<file path="src/rtl/tc_multi_pkg.sv">
// Shared definitions for the multi-channel timer: register offsets,
// control-field layout, mode and channel-FSM encodings.
package tc_multi_pkg;

    // Register offsets inside one channel's 16-byte slot
    localparam logic [3:0]  REG_CTRL   = 4'h0;
    localparam logic [3:0]  REG_PRESET = 4'h4;
    localparam logic [3:0]  REG_COUNT  = 4'h8;

    // Shared status register and window geometry
    localparam logic [7:0]  OFF_STATUS = 8'h80;
    localparam int          CH_STRIDE  = 16;
    localparam logic [15:0] WIN_BYTES  = 16'h0100;

    typedef enum logic [1:0] {
        MODE_ONESHOT  = 2'b00,
        MODE_PERIODIC = 2'b01,
        MODE_PULSE    = 2'b10,
        MODE_PER_ALT  = 2'b11
    } tc_mode_e;

    typedef enum logic [1:0] {
        ST_IDLE = 2'b00,
        ST_LOAD = 2'b01,
        ST_CNT  = 2'b10
    } tc_state_e;

    // CTRL register layout: [3] IM, [2:1] MODE, [0] EN
    typedef struct packed {
        logic     im;
        tc_mode_e mode;
        logic     en;
    } tc_ctrl_t;

    // Pulse-mode flags only live for one cycle unless set again
    function automatic logic self_clearing(input tc_mode_e m);
        return m == MODE_PULSE;
    endfunction

endpackage

</file>
<file path="src/rtl/tc_multi_channel.sv">
// One timer channel: CTRL/PRESET/COUNT registers and the IDLE/LOAD/CNT FSM.
// A CTRL or PRESET write to this channel freezes the FSM for that cycle,
// except that enabling an idle channel moves it straight into LOAD.
module tc_channel
    import tc_multi_pkg::*;
#(
    parameter int CNT_W = 32
) (
    input  logic             clk,
    input  logic             reset,
    input  logic             wr_ctrl,
    input  logic             wr_preset,
    input  logic [CNT_W-1:0] wd,
    output tc_ctrl_t         ctrl,
    output logic [CNT_W-1:0] preset,
    output logic [CNT_W-1:0] count,
    output logic             term
);

    localparam logic [CNT_W-1:0] ONE = CNT_W'(1);

    tc_state_e state, state_nxt;
    logic      stall, kick, at_term;
    logic      load_cnt, dec_cnt, clr_en;

    assign stall   = wr_ctrl | wr_preset;
    assign kick    = wr_ctrl & wd[0] & (state == ST_IDLE);
    // Terminal is caught at 1 (or 0) so the counter never wraps
    assign at_term = count <= ONE;

    // State register: kick on enabling write, otherwise advance unless stalled
    always_ff @(posedge clk or posedge reset) begin
        if (reset)       state <= ST_IDLE;
        else if (kick)   state <= ST_LOAD;
        else if (!stall) state <= state_nxt;
    end

    // Next-state decode
    always_comb begin
        state_nxt = state;
        case (state)
            ST_IDLE: if (ctrl.en) state_nxt = ST_LOAD;
            ST_LOAD: state_nxt = ctrl.en ? ST_CNT : ST_IDLE;
            ST_CNT: begin
                if (!ctrl.en)                                  state_nxt = ST_IDLE;
                else if (at_term && ctrl.mode == MODE_ONESHOT) state_nxt = ST_IDLE;
            end
            default: state_nxt = ST_IDLE;
        endcase
    end

    // FSM outputs: terminal pulse and counter/enable commands
    always_comb begin
        term     = 1'b0;
        load_cnt = 1'b0;
        dec_cnt  = 1'b0;
        clr_en   = 1'b0;
        if (!stall) begin
            case (state)
                ST_LOAD: load_cnt = ctrl.en;
                ST_CNT: begin
                    if (ctrl.en) begin
                        if (at_term) begin
                            term = 1'b1;
                            if (ctrl.mode == MODE_ONESHOT) clr_en   = 1'b1;
                            else                           load_cnt = 1'b1;
                        end else begin
                            dec_cnt = 1'b1;
                        end
                    end
                end
                default: ;
            endcase
        end
    end

    // CTRL register; hardware drops EN when a one-shot expires
    always_ff @(posedge clk or posedge reset) begin
        if (reset)        ctrl    <= '0;
        else if (wr_ctrl) ctrl    <= tc_ctrl_t'(wd[3:0]);
        else if (clr_en)  ctrl.en <= 1'b0;
    end

    // PRESET register; only sampled at LOAD or reload
    always_ff @(posedge clk or posedge reset) begin
        if (reset)          preset <= '0;
        else if (wr_preset) preset <= wd;
    end

    // Down counter
    always_ff @(posedge clk or posedge reset) begin
        if (reset)         count <= '0;
        else if (load_cnt) count <= preset;
        else if (dec_cnt)  count <= count - ONE;
    end

endmodule

</file>
<file path="src/rtl/tc_multi.sv">
// Multi-channel down-counting timer on the bridge. Decodes the register
// window at BASE, instantiates NCH channels, owns sticky STATUS and IRQ.
module tc_multi
    import tc_multi_pkg::*;
#(
    parameter logic [15:0] BASE  = 16'h7F00,
    parameter int          NCH   = 2,
    parameter int          CNT_W = 32
) (
    input  logic        clk,
    input  logic        reset,
    input  logic [15:0] addr,
    input  logic        we,
    input  logic [31:0] wd,
    output logic [31:0] RD,
    output logic        IRQ
);

    logic [15:0]    off;
    logic           in_win, is_ch, is_status;
    logic [2:0]     ch_sel;
    logic [3:0]     reg_sel;

    tc_ctrl_t       ctrl_arr   [NCH];
    logic [CNT_W-1:0] preset_arr [NCH];
    logic [CNT_W-1:0] count_arr  [NCH];
    logic [NCH-1:0] term_vec, im_vec, self_clr, w1c, status, status_nxt;

    // Upper write-data bits beyond CNT_W/NCH carry no state
    logic unused_wd;
    assign unused_wd = ^wd;

    assign off       = addr - BASE;
    assign in_win    = off < WIN_BYTES;
    assign ch_sel    = off[6:4];
    assign reg_sel   = off[3:0];
    assign is_ch     = in_win & ~off[7] & (int'(ch_sel) < NCH);
    assign is_status = in_win & (off[7:0] == OFF_STATUS);

    for (genvar g = 0; g < NCH; g++) begin : g_ch
        logic sel;
        assign sel = we & is_ch & (ch_sel == 3'(g));

        tc_channel #(.CNT_W(CNT_W)) u_ch (
            .clk       (clk),
            .reset     (reset),
            .wr_ctrl   (sel & (reg_sel == REG_CTRL)),
            .wr_preset (sel & (reg_sel == REG_PRESET)),
            .wd        (wd[CNT_W-1:0]),
            .ctrl      (ctrl_arr[g]),
            .preset    (preset_arr[g]),
            .count     (count_arr[g]),
            .term      (term_vec[g])
        );

        assign im_vec[g]   = ctrl_arr[g].im;
        assign self_clr[g] = self_clearing(ctrl_arr[g].mode);
    end

    // Set beats write-1-to-clear; pulse-mode flags drop after one cycle
    assign w1c        = (we & is_status) ? wd[NCH-1:0] : '0;
    assign status_nxt = term_vec | (status & ~w1c & ~self_clr);

    // Sticky interrupt status
    always_ff @(posedge clk or posedge reset) begin
        if (reset) status <= '0;
        else       status <= status_nxt;
    end

    assign IRQ = |(status & im_vec);

    // Combinational read mux, zero for anything unmapped
    always_comb begin
        RD = '0;
        if (is_status) begin
            RD = 32'(status);
        end else if (is_ch) begin
            for (int i = 0; i < NCH; i++) begin
                if (ch_sel == 3'(i)) begin
                    case (reg_sel)
                        REG_CTRL:   RD = {28'd0, ctrl_arr[i]};
                        REG_PRESET: RD = 32'(preset_arr[i]);
                        REG_COUNT:  RD = 32'(count_arr[i]);
                        default:    RD = '0;
                    endcase
                end
            end
        end
    end

endmodule

</file>
<file path="config.mk">
export PLATFORM = ihp-sg13g2
export DESIGN_NAME = tc_multi
export DESIGN_NICKNAME = d
export VERILOG_FILES = /design/src/rtl/tc_multi_pkg.sv /design/src/rtl/tc_multi_channel.sv /design/src/rtl/tc_multi.sv
export SDC_FILE = /design/constraint.sdc
export NUM_CORES = 1
export LEC_CHECK = 0
export ABC_AREA = 1
export BUFFER_PORTS_ARGS = -buffer_cell sg13g2_buf_2
export CELL_PAD_IN_SITES_DETAIL_PLACEMENT = 1
export CELL_PAD_IN_SITES_GLOBAL_PLACEMENT = 2
export CORE_MARGIN = 20
export CORE_UTILIZATION = 35
export DETAILED_ROUTE_END_ITERATION = 6
export HOLD_SLACK_MARGIN = 0.1
export PLACE_DENSITY = 0.77
export REMOVE_ABC_BUFFERS = 1
export SLEW_MARGIN = 10
export SYNTH_ARGS = -nofsm -noshare
export SYNTH_HDL_FRONTEND = slang
export SYNTH_SLANG_ARGS = --single-unit
export TNS_END_PERCENT = 20
</file>
<file path="constraint.sdc">
create_clock -name clk -period 2.87 [get_ports clk]
set_input_delay 0.287 -clock clk [delete_from_list [all_inputs] [get_ports clk]]
set_output_delay 0.287 -clock clk [all_outputs]
set_load 0.05 [all_outputs]
</file>
# Word-level counts from Yosys, hierarchy flattened
# Cells that the tools add are included.
# classes
n_addsub	3
order_cmp	4
eq_ne	16
mux	65
bitwise	24
n_reduce_logical	15
# ops
op	n
$mux W32	8
$pmux W32 S3	2
$le A32 B1 Y1 const B	2
$sub A32 B1 Y32 const B	2
$mux W1	38
$mux W2	13
$lt A16 B9 Y1 const B	1
$sub A16 B15 Y16 const B	1
$and A1 B1 Y1	15
$pmux W2 S3	2
$eq A2 B2 Y1 const B	4
$eq A8 B8 Y1 const B	1
$logic_not A2 Y1	4
$ne A4 B4 Y1 const B	2
$reduce_bool A2 Y1	4
$and A2 B2 Y2	3
$ne A3 B1 Y1 const B	2
$reduce_and A3 Y1	2
$eq A2 B1 Y1 const B	2
$eq A4 B3 Y1 const B	1
$eq A4 B4 Y1 const B	1
$logic_not A4 Y1	1
$ne A2 B2 Y1 const B	2
$not A2 Y2	2
9 further kinds	12
# totals
regBits	142
input_bits	51
out_inout_bits	33
elab_cells	140

# Logic depth before layout (Yosys ltp)
# Gate-level depths: netlist (run 1).
# depth
word_depth	11
depth_mapped	16
ltp_nobuf	14

# Modules after synthesis
# From an unflattened synthesis (run 1), not the netlist that was laid out.
# unflattened
hier_cells	1219
hier_area_um2	16201.2
# by_module_without_submodules
mod	n_inst	cells_each	area_per_inst_um2	seq_area_each_um2
tc_channel	2	465	6856.5	3429.2
tc_multi	1	289	2488.2	98.0

# Worst setup path after synthesis (run 1)
# Ideal clock, no wire load.
# synth_timing
path_type	input port to output port
startpoint	input addr[3]
endpoint	output RD[11]
t_arrival_ns	1.405
required_time_ns	2.583
path_slack_ns	1.178
stages	8
n_path_buf	2
path_cell_list	nor2b_1 nand2_1 inv_1 buf_1 buf_1 a22oi_1 nand2b_1 a21oi_1
# synth_via
elab_chain_cells	7
elab_cells_between_ends	19
cone_classes	1 x add/sub; 2 x order compare; 4 x eq/ne; 6 x mux; 4 x bitwise; 2 x reduce/logical
# synth_lines
element	line	text
from (decl)	tc_multi.sv:12	input logic [15:0] addr,
$sub A16 B15 Y16 (*)	tc_multi.sv:33	assign off = addr - BASE;
branches (longest 5 deep; another with $lt A16 B9 Y1)	-	
$mux W32 (*)	tc_multi.sv:75	if (is_status) begin
to (decl)	tc_multi.sv:15	output logic [31:0] RD,
# Mark *: on every way between the ends.

# Final worst setup path (run 1)
# layout_timing
startpoint	register g_ch[1].u_ch.count[4]
endpoint	register g_ch[1].u_ch.count[10]
# layout_via
elab_chain_cells	6
elab_cells_between_ends	13
cone_classes	1 x add/sub; 1 x order compare; 10 x mux; 1 x reduce/logical
# layout_lines
element	line	text
from (decl)	tc_multi_channel.sv:16	output logic [CNT_W-1:0] count,
from (signal assigned)	tc_multi_channel.sv:93	else if (load_cnt) count <= preset;
from (signal assigned)	tc_multi_channel.sv:94	else if (dec_cnt) count <= count - ONE;
$le A32 B1 Y1	tc_multi_channel.sv:29	assign at_term = count <= ONE;
$mux W1	tc_multi_channel.sv:63	if (at_term) begin
$mux W1	tc_multi_channel.sv:62	if (ctrl.en) begin
$pmux W1 S2 / $mux W1 (equally long branches)	tc_multi_channel.sv:59	case (state)
$mux W1	tc_multi_channel.sv:58	if (!stall) begin
$mux W32 / $reduce_bool A2 Y1 (equally long branches)	-	
# Parallel ways exist; a longest one is shown, timed or not. The select of a mux whose other input is x is not followed.
# A chain may end at the register's enable or synchronous reset.

==> results.md, run 1 <==
* Clock buffer count from CTS at 49
* Share of layout cells above drive strength 1 at about 14%
* Via density at roughly 6.2
* Worst vdd ir at roughly 0.0036 V
* Delay-heaviest family, CP: simple AND/OR/NAND/NOR gates
* Clk sinks at around 140
* YS warnings at 1
* Worst reg2reg startpoint: g_ch[1].u_ch.count[4]
* CTS HTree Levels at 5
* Crit end category: flop
* WP data arrival at 2560 ps
* Core area at around 44000 µm²
* Critical-path maximum fanout at 7
* Leak at approximately 1600 nW
* WL final at around 42000 µm
* Pre-Repair DR Iteration Count at 4
* Worst slew pin tran at approximately 750 ps
* CTS tree: built
* Fin Setup TNS at 0 ps
* Vias in the first global route at ~9000
* Max cap viols at 0
* Setup violators final at 0
* Rows at 55
* Critical path, cell by cell: nor2_1 -> nand2_1 -> nor3_1 -> nand2_1 -> nor2_2 -> nand3_1 -> nand2_1 -> buf_1 -> buf_1 -> nand2b_1 -> nand3_1 -> nand2_1
* Max-fanout violation count at 1
* Tap Cells at 0
* Slew headroom at 70.1%
* Iter 0 DRT Violations at ~350
* Final-report hold violation count at 0
* Startpoint types: flop
* CP bufs+invs at 2
* Clk slew on worst S/H paths at 30 ps
* GRT overflow at 0
* Status: finished, violations left
* R2r endpoint: g_ch[1].u_ch.count[10]
* Power after layout at 6.19 mW
* Most used cell, CP: nand2_1
* Slowest stage delay, CP at around 330 ps
* Critical path class: reg2reg
* Failing checks: fanout limit
* Fill cells at roughly 3200
* R2r setup slk at between 500 and 600 ps
* Max Clk Rate at roughly 430 MHz
* Final min period at around 2300 ps
* Ports at 84
* PwrDens at 332 nW/µm²
* Finished Core Util at roughly 42%
* Die Ht at 254 µm
* Clock buffer depth at 3
* Die area at 64500 µm²
* Required @ worst endpoint at 3120 ps
* Synthesized cell area at around 16000 µm²
* Postcts setup bufs at 0
* CTS root buf: buf_8
* Vias post-DR at approximately 8500
* Detail Route Antenna Nets at 0
* Initial antenna violation count at 0
* Hold slack at 114 ps
* Post-CTS Hold Buffers at 12
* Layout Cells excl Fill at approximately 1400
* Worst-Skew Late Latency at between 300 and 400 ps
* Port bufs at between 80 and 90
* # resized after CTS at 0
* GRT Total Usage at under 10%
* First-pass GRT wire length at roughly 65000 µm
* Post-Synthesis Cells at roughly 1200
* Placer Congestion at between 0.5 and 0.6
* Synthesized area per cell at 13.6 µm²
* Hold Path Origin: wd[4]
* Cell variety after synth at 32
* WP depth at 12
* RSZ-0062 raised after global routing: no
* Hold path depth at 3
* Worst path slowest cell: nand3_1
* Cells after DPL at 1310
* Antenna diodes at 0
* Synth Register Bits at 142
* Clock Skews at around 7.8 ps
* DRC violations left at 0
* Endpoint, Worst Hold: g_ch[0].u_ch.preset[4]
* Sequential cell area fraction in the yosys report at roughly 43%
* Largest net degree at the start of global routing at 17
* Max-slew violations at 0
* Hold Path Class: in2reg
* Reg2Reg Depth at 12
* Synth-to-layout area growth at 16.5%
* Crit share post-route at around four fifths
* Final nets at roughly 1400
* Detailed Place HPWL at 33300 µm
* Chip Width at between 200 and 300 µm
* Initial Util at 36.1%
* WL/cell at between 30 and 40 µm
-- report_power, final --
part / total (mW) / switching (mW) / internal [mW]
Sequential: 3.14 / 0.183 / 2.96
Combinational: 0.622 / 0.344 / 0.278
Clock: 2.43 / 0.763 / 1.67
-- cells in the final DEF, fill, tap and decap left out --
cell | synthesis | layout
inv_1 | 86 | 100
nor2b_1 | 13 | 13
nand3_1 | 95 | 95
nor3_2 | 3 | 3
inv_4 | 1 | 1
and4_1 | 1 | 1
buf_4 | 3 | 1
xnor2_1 | 16 | 16
and3_1 | 1 | 1
nor2b_2 | 2 | 2
buf_2 | 20 | 89
nand2_2 | 30 | 30
buf_16 | 2 | 16
nand2_1 | 303 | 303
buf_8 | 7 | 33
nand2b_2 | 1 | 1
xor2_1 | 9 | 9
a21oi_1 | 42 | 42
o21ai_1 | 93 | 93
nor2_1 | 43 | 43
a22oi_1 | 73 | 73
dlygate4sd3_1 | 0 | 13
nand4_1 | 6 | 6
nand2b_1 | 101 | 101
nand3b_1 | 5 | 5
a21o_1 | 5 | 5
buf_1 | 39 | 110
a21oi_2 | 1 | 1
nor2_2 | 19 | 19
inv_2 | 2 | 2
nor3_1 | 14 | 14
dfrbpq_1 | 142 | 142
and2_1 | 3 | 3
-- synth_stat cells (all sizes together) --
cell type / number / share of area [%]
nand2: 333 / 16
dfrbpq: 142 / 43
nand2b: 102 / 5.8
nand3: 95 / 5.4
o21ai: 93 / 5.3
inv: 89 / 3.1
a22oi: 73 / 4.9
buf: 71 / 4.8
nor2: 62 / 3.2
a21oi: 43 / 2.5
nor3: 17 / 1.1
xnor2: 16 / 1.5
nor2b: 15 / 0.90
xor2: 9 / 0.82
nand4: 6 / 0.41
a21o: 5 / 0.40
nand3b: 5 / 0.40
and2: 3 / 0.17
and3: 1 / 0.079
and4: 1 / 0.091
-- registers in the layout, indices dropped and copies added (netlist names) --
signal,count
g_ch.u_ch.preset,64
g_ch.u_ch.ctrl,8
status,2
g_ch.u_ch.state,4
g_ch.u_ch.count,64
-- final cells by class --
class	count	area, µm²	area share (%)
clock inverter	14	76.2	0.408
clock buffer	49	1500	8.06
inverter	89	494	2.64
sequential	142	6960	37.3
multi-input combinational	879	7800	41.8
timing repair buffer	213	1830	9.82
-- per-stage QoR --
stage	setup WS (ps)	cell area, µm²
finish	563	18700
global route	280	18700
CTS	526	18600
detailed placement	535	16900
global placement	496	16900
floorplan	-997	15300
-- layer usage --
metal   vias up  global-route usage, %  wire (µm)
Metal5        -                      0          0
Metal4        0                 0.0939        945
Metal3      121                   13.8      18900
Metal2     4028                   21.5      22600
Metal1     4376                      -          -
-- logic make-up (layout without fill, tap and decap cells) --
group                  Yosys count  in the layout  share of synthesized area (%)
buffers and inverters          160            365                           7.85
AND/OR/NAND/NOR                640            640                           33.4
AO/OA/AOI/OAI                  214            214                           13.1
XOR/XNOR                        25             25                           2.27
flip-flops                     142            142                           43.4
-- worst min-delay path, stage by stage --
cell	delay [ps]
buf_2	60
inv_1	40
o21ai_1	60
-- worst max-delay path by stage --
stage          slack (ps)                      to                  start
3_5_place_dp          540                  RD[15]                addr[0]
3_3_place_gp          500                   RD[8]                addr[0]
5_1_grt               280                   RD[8]                addr[0]
6_report              560  g_ch[1].u_ch.count[10]  g_ch[1].u_ch.count[4]
2_1_floorplan       -1000  g_ch[1].u_ch.preset[0]                addr[0]
4_1_cts               530                  RD[15]                addr[0]
(Power assumes the default switching activity.)
==> run 2: changes to the inputs <==
==> constraint.sdc (replaced) <==
create_clock -name clk -period 2 [get_ports clk]
set_input_delay 0.2 -clock clk [delete_from_list [all_inputs] [get_ports clk]]
set_output_delay 0.2 -clock clk [all_outputs]
set_load 0.05 [all_outputs]
==> results.md, run 2 (synthesis gave the netlist of run 1 again) <==
* Slowest stage delay, CP at approximately 220 ps
* Most frequent cells in the layout: nand2_1 (303), dfrbpq_1 (142), buf_1 (117)
* Layout Cells excl Fill at roughly 1400
* GR Util Metal4 at less than 1%
* RSZ-0062 raised after global routing: no
* PwrDens at between 400 and 500 nW/µm²
* Vias in the first global route at a little over 9000
* Vias post-DR at 8616
* Fill cells at between 3000 and 4000
* Leak at around 1600 nW
* Pre-Repair DR Iteration Count at 4
* Critical path class: in2out
* Startpoint types: input pin
* GRT overflow at 0
* WL/cell at around 30 µm
* Clock share of power at between 30 and 40%
* Most common cell after layout, fill and taps aside: nand2_1
* Initial antenna violation count at 0
* WL final at 42900 µm
* Initial Util at between 30% and 40%
* Fin Setup TNS at 0 ps
* Sw Share at around a fifth
* GR Layer Usage Metal2 at 21.8%
* Postcts setup bufs at 0
* Detailed Place HPWL at around 34000 µm
* Clk sinks at between 100 and 150
* Worst path slowest cell: buf_1
* Share of layout cells above drive strength 1 at between 10% and 20%
* Reg power frac at approximately half
* CTS HTree Levels at 5
* Setup violators final at 0
* Required @ worst endpoint at 1800 ps
* Finished Core Util at between 40% and 50%
* Metal3 Usage GRT at 14.2%
* WP data arrival at ~1600 ps
* Crit share post-route at 90.4%
* Final nets at about 1500
* Final min period at between 1500 and 2000 ps
* Cell-internal power at roughly 7.1 mW
* Placer Congestion at ~0.54
* Top Registers: g_ch.u_ch.count: 64 flops, g_ch.u_ch.preset: 64 flops, g_ch.u_ch.ctrl: 8 flops
* Clock Skews at about 12 ps
* Crit end category: output port
* Clk slew on worst S/H paths at ~30 ps
* Port bufs at 83
* Max-fanout violation count at 1
* Chip Width at 254 µm
* Area of the multi-input gates at around 8000 µm²
* Clock buffer depth at 3
* Worst vdd ir at 0.00830 V
* CTS tree: built
* Combinational power share at between 10% and 20%
* Reg area at 6960 µm²
* Hold Path Class: in2reg
* Iter 0 DRT Violations at 396
* Antenna diodes at 0
* GRT Total Usage at between 8 and 9%
* Largest net degree at the start of global routing at 17
* Max Clk Rate at 553 MHz
* Die Ht at 254 µm
* Worst slew pin tran at ~330 ps
* GRT Max-Usage Layer: Metal2
* Via density at about 6.0
* Max-slew violations at 0
* Worst-Skew Late Latency at 380 ps
* Core area at ~44000 µm²
* DRC violations left at 0
* Hold slack at ~130 ps
* Detail Route Antenna Nets at 0
* Tap Cells at 0
* Ports at 84
* Failing checks: fanout limit
* Most used cell, CP: buf_1
* Max cap viols at 0
* Sw Pwr at 1.83 mW
* Critical-path maximum fanout at 8
* Status: finished, violations left
* CTS root buf: buf_8
* Clock buffer count from CTS at 49
* Worst setup margin at 193 ps
* Synth-to-layout area growth at 19.8%
* Die area at approximately 64000 µm²
* Rows at 55
* Final-report hold violation count at 0
* Slew headroom at between 80 and 90%
* Critical path, cell by cell: buf_2 -> nor3_1 -> inv_1 -> nor2b_1 -> buf_1 -> buf_1 -> buf_1 -> a22oi_1 -> nand2b_1 -> a21oi_1 -> buf_2
* First-pass GRT wire length at 65700 µm
* Cells after DPL at roughly 1300
* Dpl ws at between 150 and 200 ps
-- run 2: cell types whose count changed in the layout (fill, tap and decap cells not counted) --
cell and change:
buf_1 +7, buf_4 +1, inv_2 +1, inv_1 -1
buf_2 +11, buf_8 +2, dlygate4sd3_1 +19
-- run 2: cell type report --
class / instances / area share, %
multi-input combinational: 879 / 40.7
sequential: 142 / 36.3
timing repair buffer: 253 / 12.3
clock buffer: 49 / 7.84
inverter: 89 / 2.58
clock inverter: 14 / 0.397
-- run 2: per-stage QoR --
stage / total power [mW] / area, µm²
after CTS: 8.92 / 19200
after floorplan: 5.12 / 15300
final: 8.89 / 19200
after global placement: 5.38 / 17100
after detailed placement: 5.40 / 17100
after global routing: 9.22 / 19200
-- run 2: timing repair --
item	CTS	global route
setup endpoints to repair	0	2
hold endpoints to repair	66	0
resized for setup	0	2
hold buffers	32	0
-- run 2: per-layer routing --
metal | up-vias | part of all wire [%] | wire (µm)
Metal5 | - | 0 | 0
Metal4 | 0 | 1.8 | 775
Metal3 | 98 | 45 | 19200
Metal2 | 4048 | 53 | 22900
Metal1 | 4470 | - | -
-- run 2: power by group through the flow --
stage               Sequential, mW  Clock, mW  Combinational (mW)
floorplan                     4.47          0               0.647
global placement              4.52          0               0.855
detailed placement            4.53          0               0.876
CTS                           4.50       3.50               0.919
global route                  4.53       3.66                1.03
finish                        4.50       3.47               0.923
-- run 2: critical path: cells and delay by family --
family                 cells  cell delay, ps
buffers and inverters      6             840
AO/OA/AOI/OAI              2             210
AND/OR/NAND/NOR            3             340
-- run 2: worst paths after layout --
check                                                to  slack [ps]                    from  cells after the start
worst min-delay path              g_ch[0].u_ch.state[1]         130                   wd[0]                      5
max in group asynchronous       g_ch[1].u_ch.preset[19]        1160                   reset                      4
worst min register to register   g_ch[1].u_ch.count[31]         300  g_ch[1].u_ch.count[31]                      2
worst max register to register    g_ch[1].u_ch.count[6]         200  g_ch[1].u_ch.count[11]                     11
worst max-delay path                             RD[23]         190                 addr[0]                     11
min in group asynchronous        g_ch[0].u_ch.preset[8]         340                   reset                      3
==> run 3: changes to the inputs <==
--- a/config.mk
+++ b/config.mk
@@ -6,14 +6,14 @@
 export NUM_CORES = 1
 export LEC_CHECK = 0
 export ABC_AREA = 1
-export BUFFER_PORTS_ARGS = -buffer_cell sg13g2_buf_2
+export BUFFER_PORTS_ARGS = -buffer_cell sg13g2_buf_4
 export CELL_PAD_IN_SITES_DETAIL_PLACEMENT = 1
 export CELL_PAD_IN_SITES_GLOBAL_PLACEMENT = 2
 export CORE_MARGIN = 20
 export CORE_UTILIZATION = 35
 export DETAILED_ROUTE_END_ITERATION = 6
 export HOLD_SLACK_MARGIN = 0.1
-export PLACE_DENSITY = 0.77
+export PLACE_DENSITY = 0.86
 export REMOVE_ABC_BUFFERS = 1
 export SLEW_MARGIN = 10
 export SYNTH_ARGS = -nofsm -noshare
==> constraint.sdc (replaced) <==
create_clock -name clk -period 2 [get_ports clk]
set_input_delay 0.2 -clock clk [delete_from_list [all_inputs] [get_ports clk]]
set_output_delay 0.2 -clock clk [all_outputs]
set_load 0.01 [all_outputs]
==> results.md, run 3 (synthesis gave the netlist of run 1 again) <==
* Clock buffer count from CTS at between 40 and 50
* Crit end category: output port
* Required @ worst endpoint at about 1800 ps
* Crit share post-route at between 90 and 100%
* Most common cell after layout, fill and taps aside: nand2_1
* WL final at about 43000 µm
* Finished Core Util at 44.5%
* Metal3 WL post-DR at about 19000 µm
* Wl on Metal2 at between 20000 and 25000 µm
* Largest net degree at the start of global routing at 17
* Hold Path Class: in2reg
* Failing checks: fanout limit
* Postcts setup bufs at 0
* Core area at approximately 44000 µm²
* Antenna diodes at 0
* Post-CTS Hold Buffers at 32
* Top Registers: g_ch.u_ch.count: 64 flops, g_ch.u_ch.preset: 64 flops, g_ch.u_ch.ctrl: 8 flops
* Initial Util at a little over a third
* RSZ-0062 raised after global routing: no
* GRT overflow at 0
* CTS tree: built
* Clk slew on worst S/H paths at ~30 ps
* Final min period at roughly 1800 ps
* Worst-Skew Late Latency at 370 ps
* CTS root buf: buf_8
* Detailed Place HPWL at 33800 µm
* Slowest stage delay, CP at about 230 ps
* Worst slew pin tran at 374 ps
* Pre-Repair DR Iteration Count at 4
* Max-slew violations at 0
* # resized after CTS at 0
* Max cap viols at 0
* Placer Congestion at between 0.5 and 0.6
* Iter 0 DRT Violations at between 400 and 500
* Synth-to-layout area growth at 23.5%
* Critical path class: in2out
* Via density at around 6.1
* Placed inst area at between 15000 and 20000 µm²
* Final nets at ~1500
* Die Ht at approximately 250 µm
* Die area at ~64000 µm²
* Delay-heaviest family, CP: buffers and inverters
* GRT Total Usage at slightly below 9%
* Startpoint types: input pin
* First-pass GRT wire length at 66000 µm
* Vias post-DR at 8785
* Most frequent cells in the layout: nand2_1 (303), dfrbpq_1 (142), buf_1 (110)
* Setup violators final at 0
* DRC violations left at 0
* Worst vdd ir at about 0.015 V
* Detail Route Antenna Nets at 0
* Share of layout cells above drive strength 1 at approximately 16%
* Wire length on Metal4 at between 1000 and 1500 µm
* CTS HTree Levels at 5
* Ports at 84
* Initial antenna violation count at 0
* Most used cell, CP: buf_1
* Port bufs at 83
* Slew headroom at 85.1%
* WL/cell at between 30 and 40 µm
* Fin area at 19800 µm²
* Clock buffer depth at 3
* Max-fanout violation count at 1
* Critical path, cell by cell: buf_4 -> nor3_1 -> inv_1 -> nor2b_1 -> buf_1 -> buf_1 -> buf_1 -> a22oi_1 -> nand2b_1 -> a21oi_1 -> buf_4
* Max Clk Rate at approximately 540 MHz
* PwrDens at ~450 nW/µm²
* CP bufs+invs at 6
* Chip Width at 254 µm
* Clock Skews at about 9 ps
* Status: finished, violations left
* Final-report hold violation count at 0
* Cells after DPL at ~1300
* Rows at between 50 and 60
* Leak at ~1500 nW
* Clk sinks at 142
* Vias in the first global route at 9187
* WP data arrival at between 1500 and 2000 ps
* Critical-path maximum fanout at 8
* Tap Cells at 0
* Layout Cells excl Fill at ~1400
* Worst path slowest cell: buf_1
==> run 3: cell count changes in the layout (fill, tap and decap cells not counted) <==
cell and change:
inv_2 -1, buf_8 +4, buf_2 -78, inv_1 +1
buf_1 -7, buf_4 +86
==> run 3: final cells by class <==
cell class                      count  area (µm²)
Clock buffer                       49        1500
Clock inverter                     14        76.2
Fill cell                        3188       24600
Inverter                           89         494
Multi-Input combinational cell    879        7800
Sequential cell                   142        6960
Timing Repair Buffer              258        2940
==> run 3: metrics by stage <==
step / power (mW) / hold WS [ps] / TNS (ps) / worst slack, ps
after floorplan: 5.12 / 265 / -229210 / -1780
after global placement: 5.39 / 280 / 0 / 17.4
after detailed placement: 5.43 / 284 / 0 / 5.71
after CTS: 8.93 / 101 / 0 / 143
after global routing: 9.20 / 112 / 0 / 3.63
final: 8.93 / 124 / 0 / 157
==> run 3: path summary, 6_finish.rpt <==
path / start / slack [ps] / depth (start not counted) / end
min in group asynchronous: reset / 380 / 3 / g_ch[0].u_ch.count[11]
worst min-delay path: wd[0] / 120 / 5 / g_ch[0].u_ch.state[1]
worst max-delay path: addr[0] / 160 / 11 / RD[9]
worst min register to register: g_ch[1].u_ch.preset[10] / 300 / 2 / g_ch[1].u_ch.preset[10]
worst max register to register: g_ch[0].u_ch.count[16] / 190 / 12 / g_ch[0].u_ch.count[8]
max in group asynchronous: reset / 1150 / 5 / g_ch[1].u_ch.count[10]
==> run 3: layer usage <==
layer	vias up	GRT usage [%]	part of all wire (%)
Metal2	4188	22.1	54
Metal1	4472	-	-
Metal3	122	13.7	43
Metal5	-	0	0.067
Metal4	3	0.322	2.3
==> run 3: power by group <==
group,switching (mW),internal [mW],total (mW)
logic,0.499,0.447,0.946
registers,0.259,4.24,4.50
clock network,1.09,2.39,3.48
total,1.84,7.08,8.93
==> run 3: tightest hold or removal path: stages <==
cell	delay, ps
buf_4	70
nand3_1	40
nand2_1	70
nand2_1	40
nand2_1	40
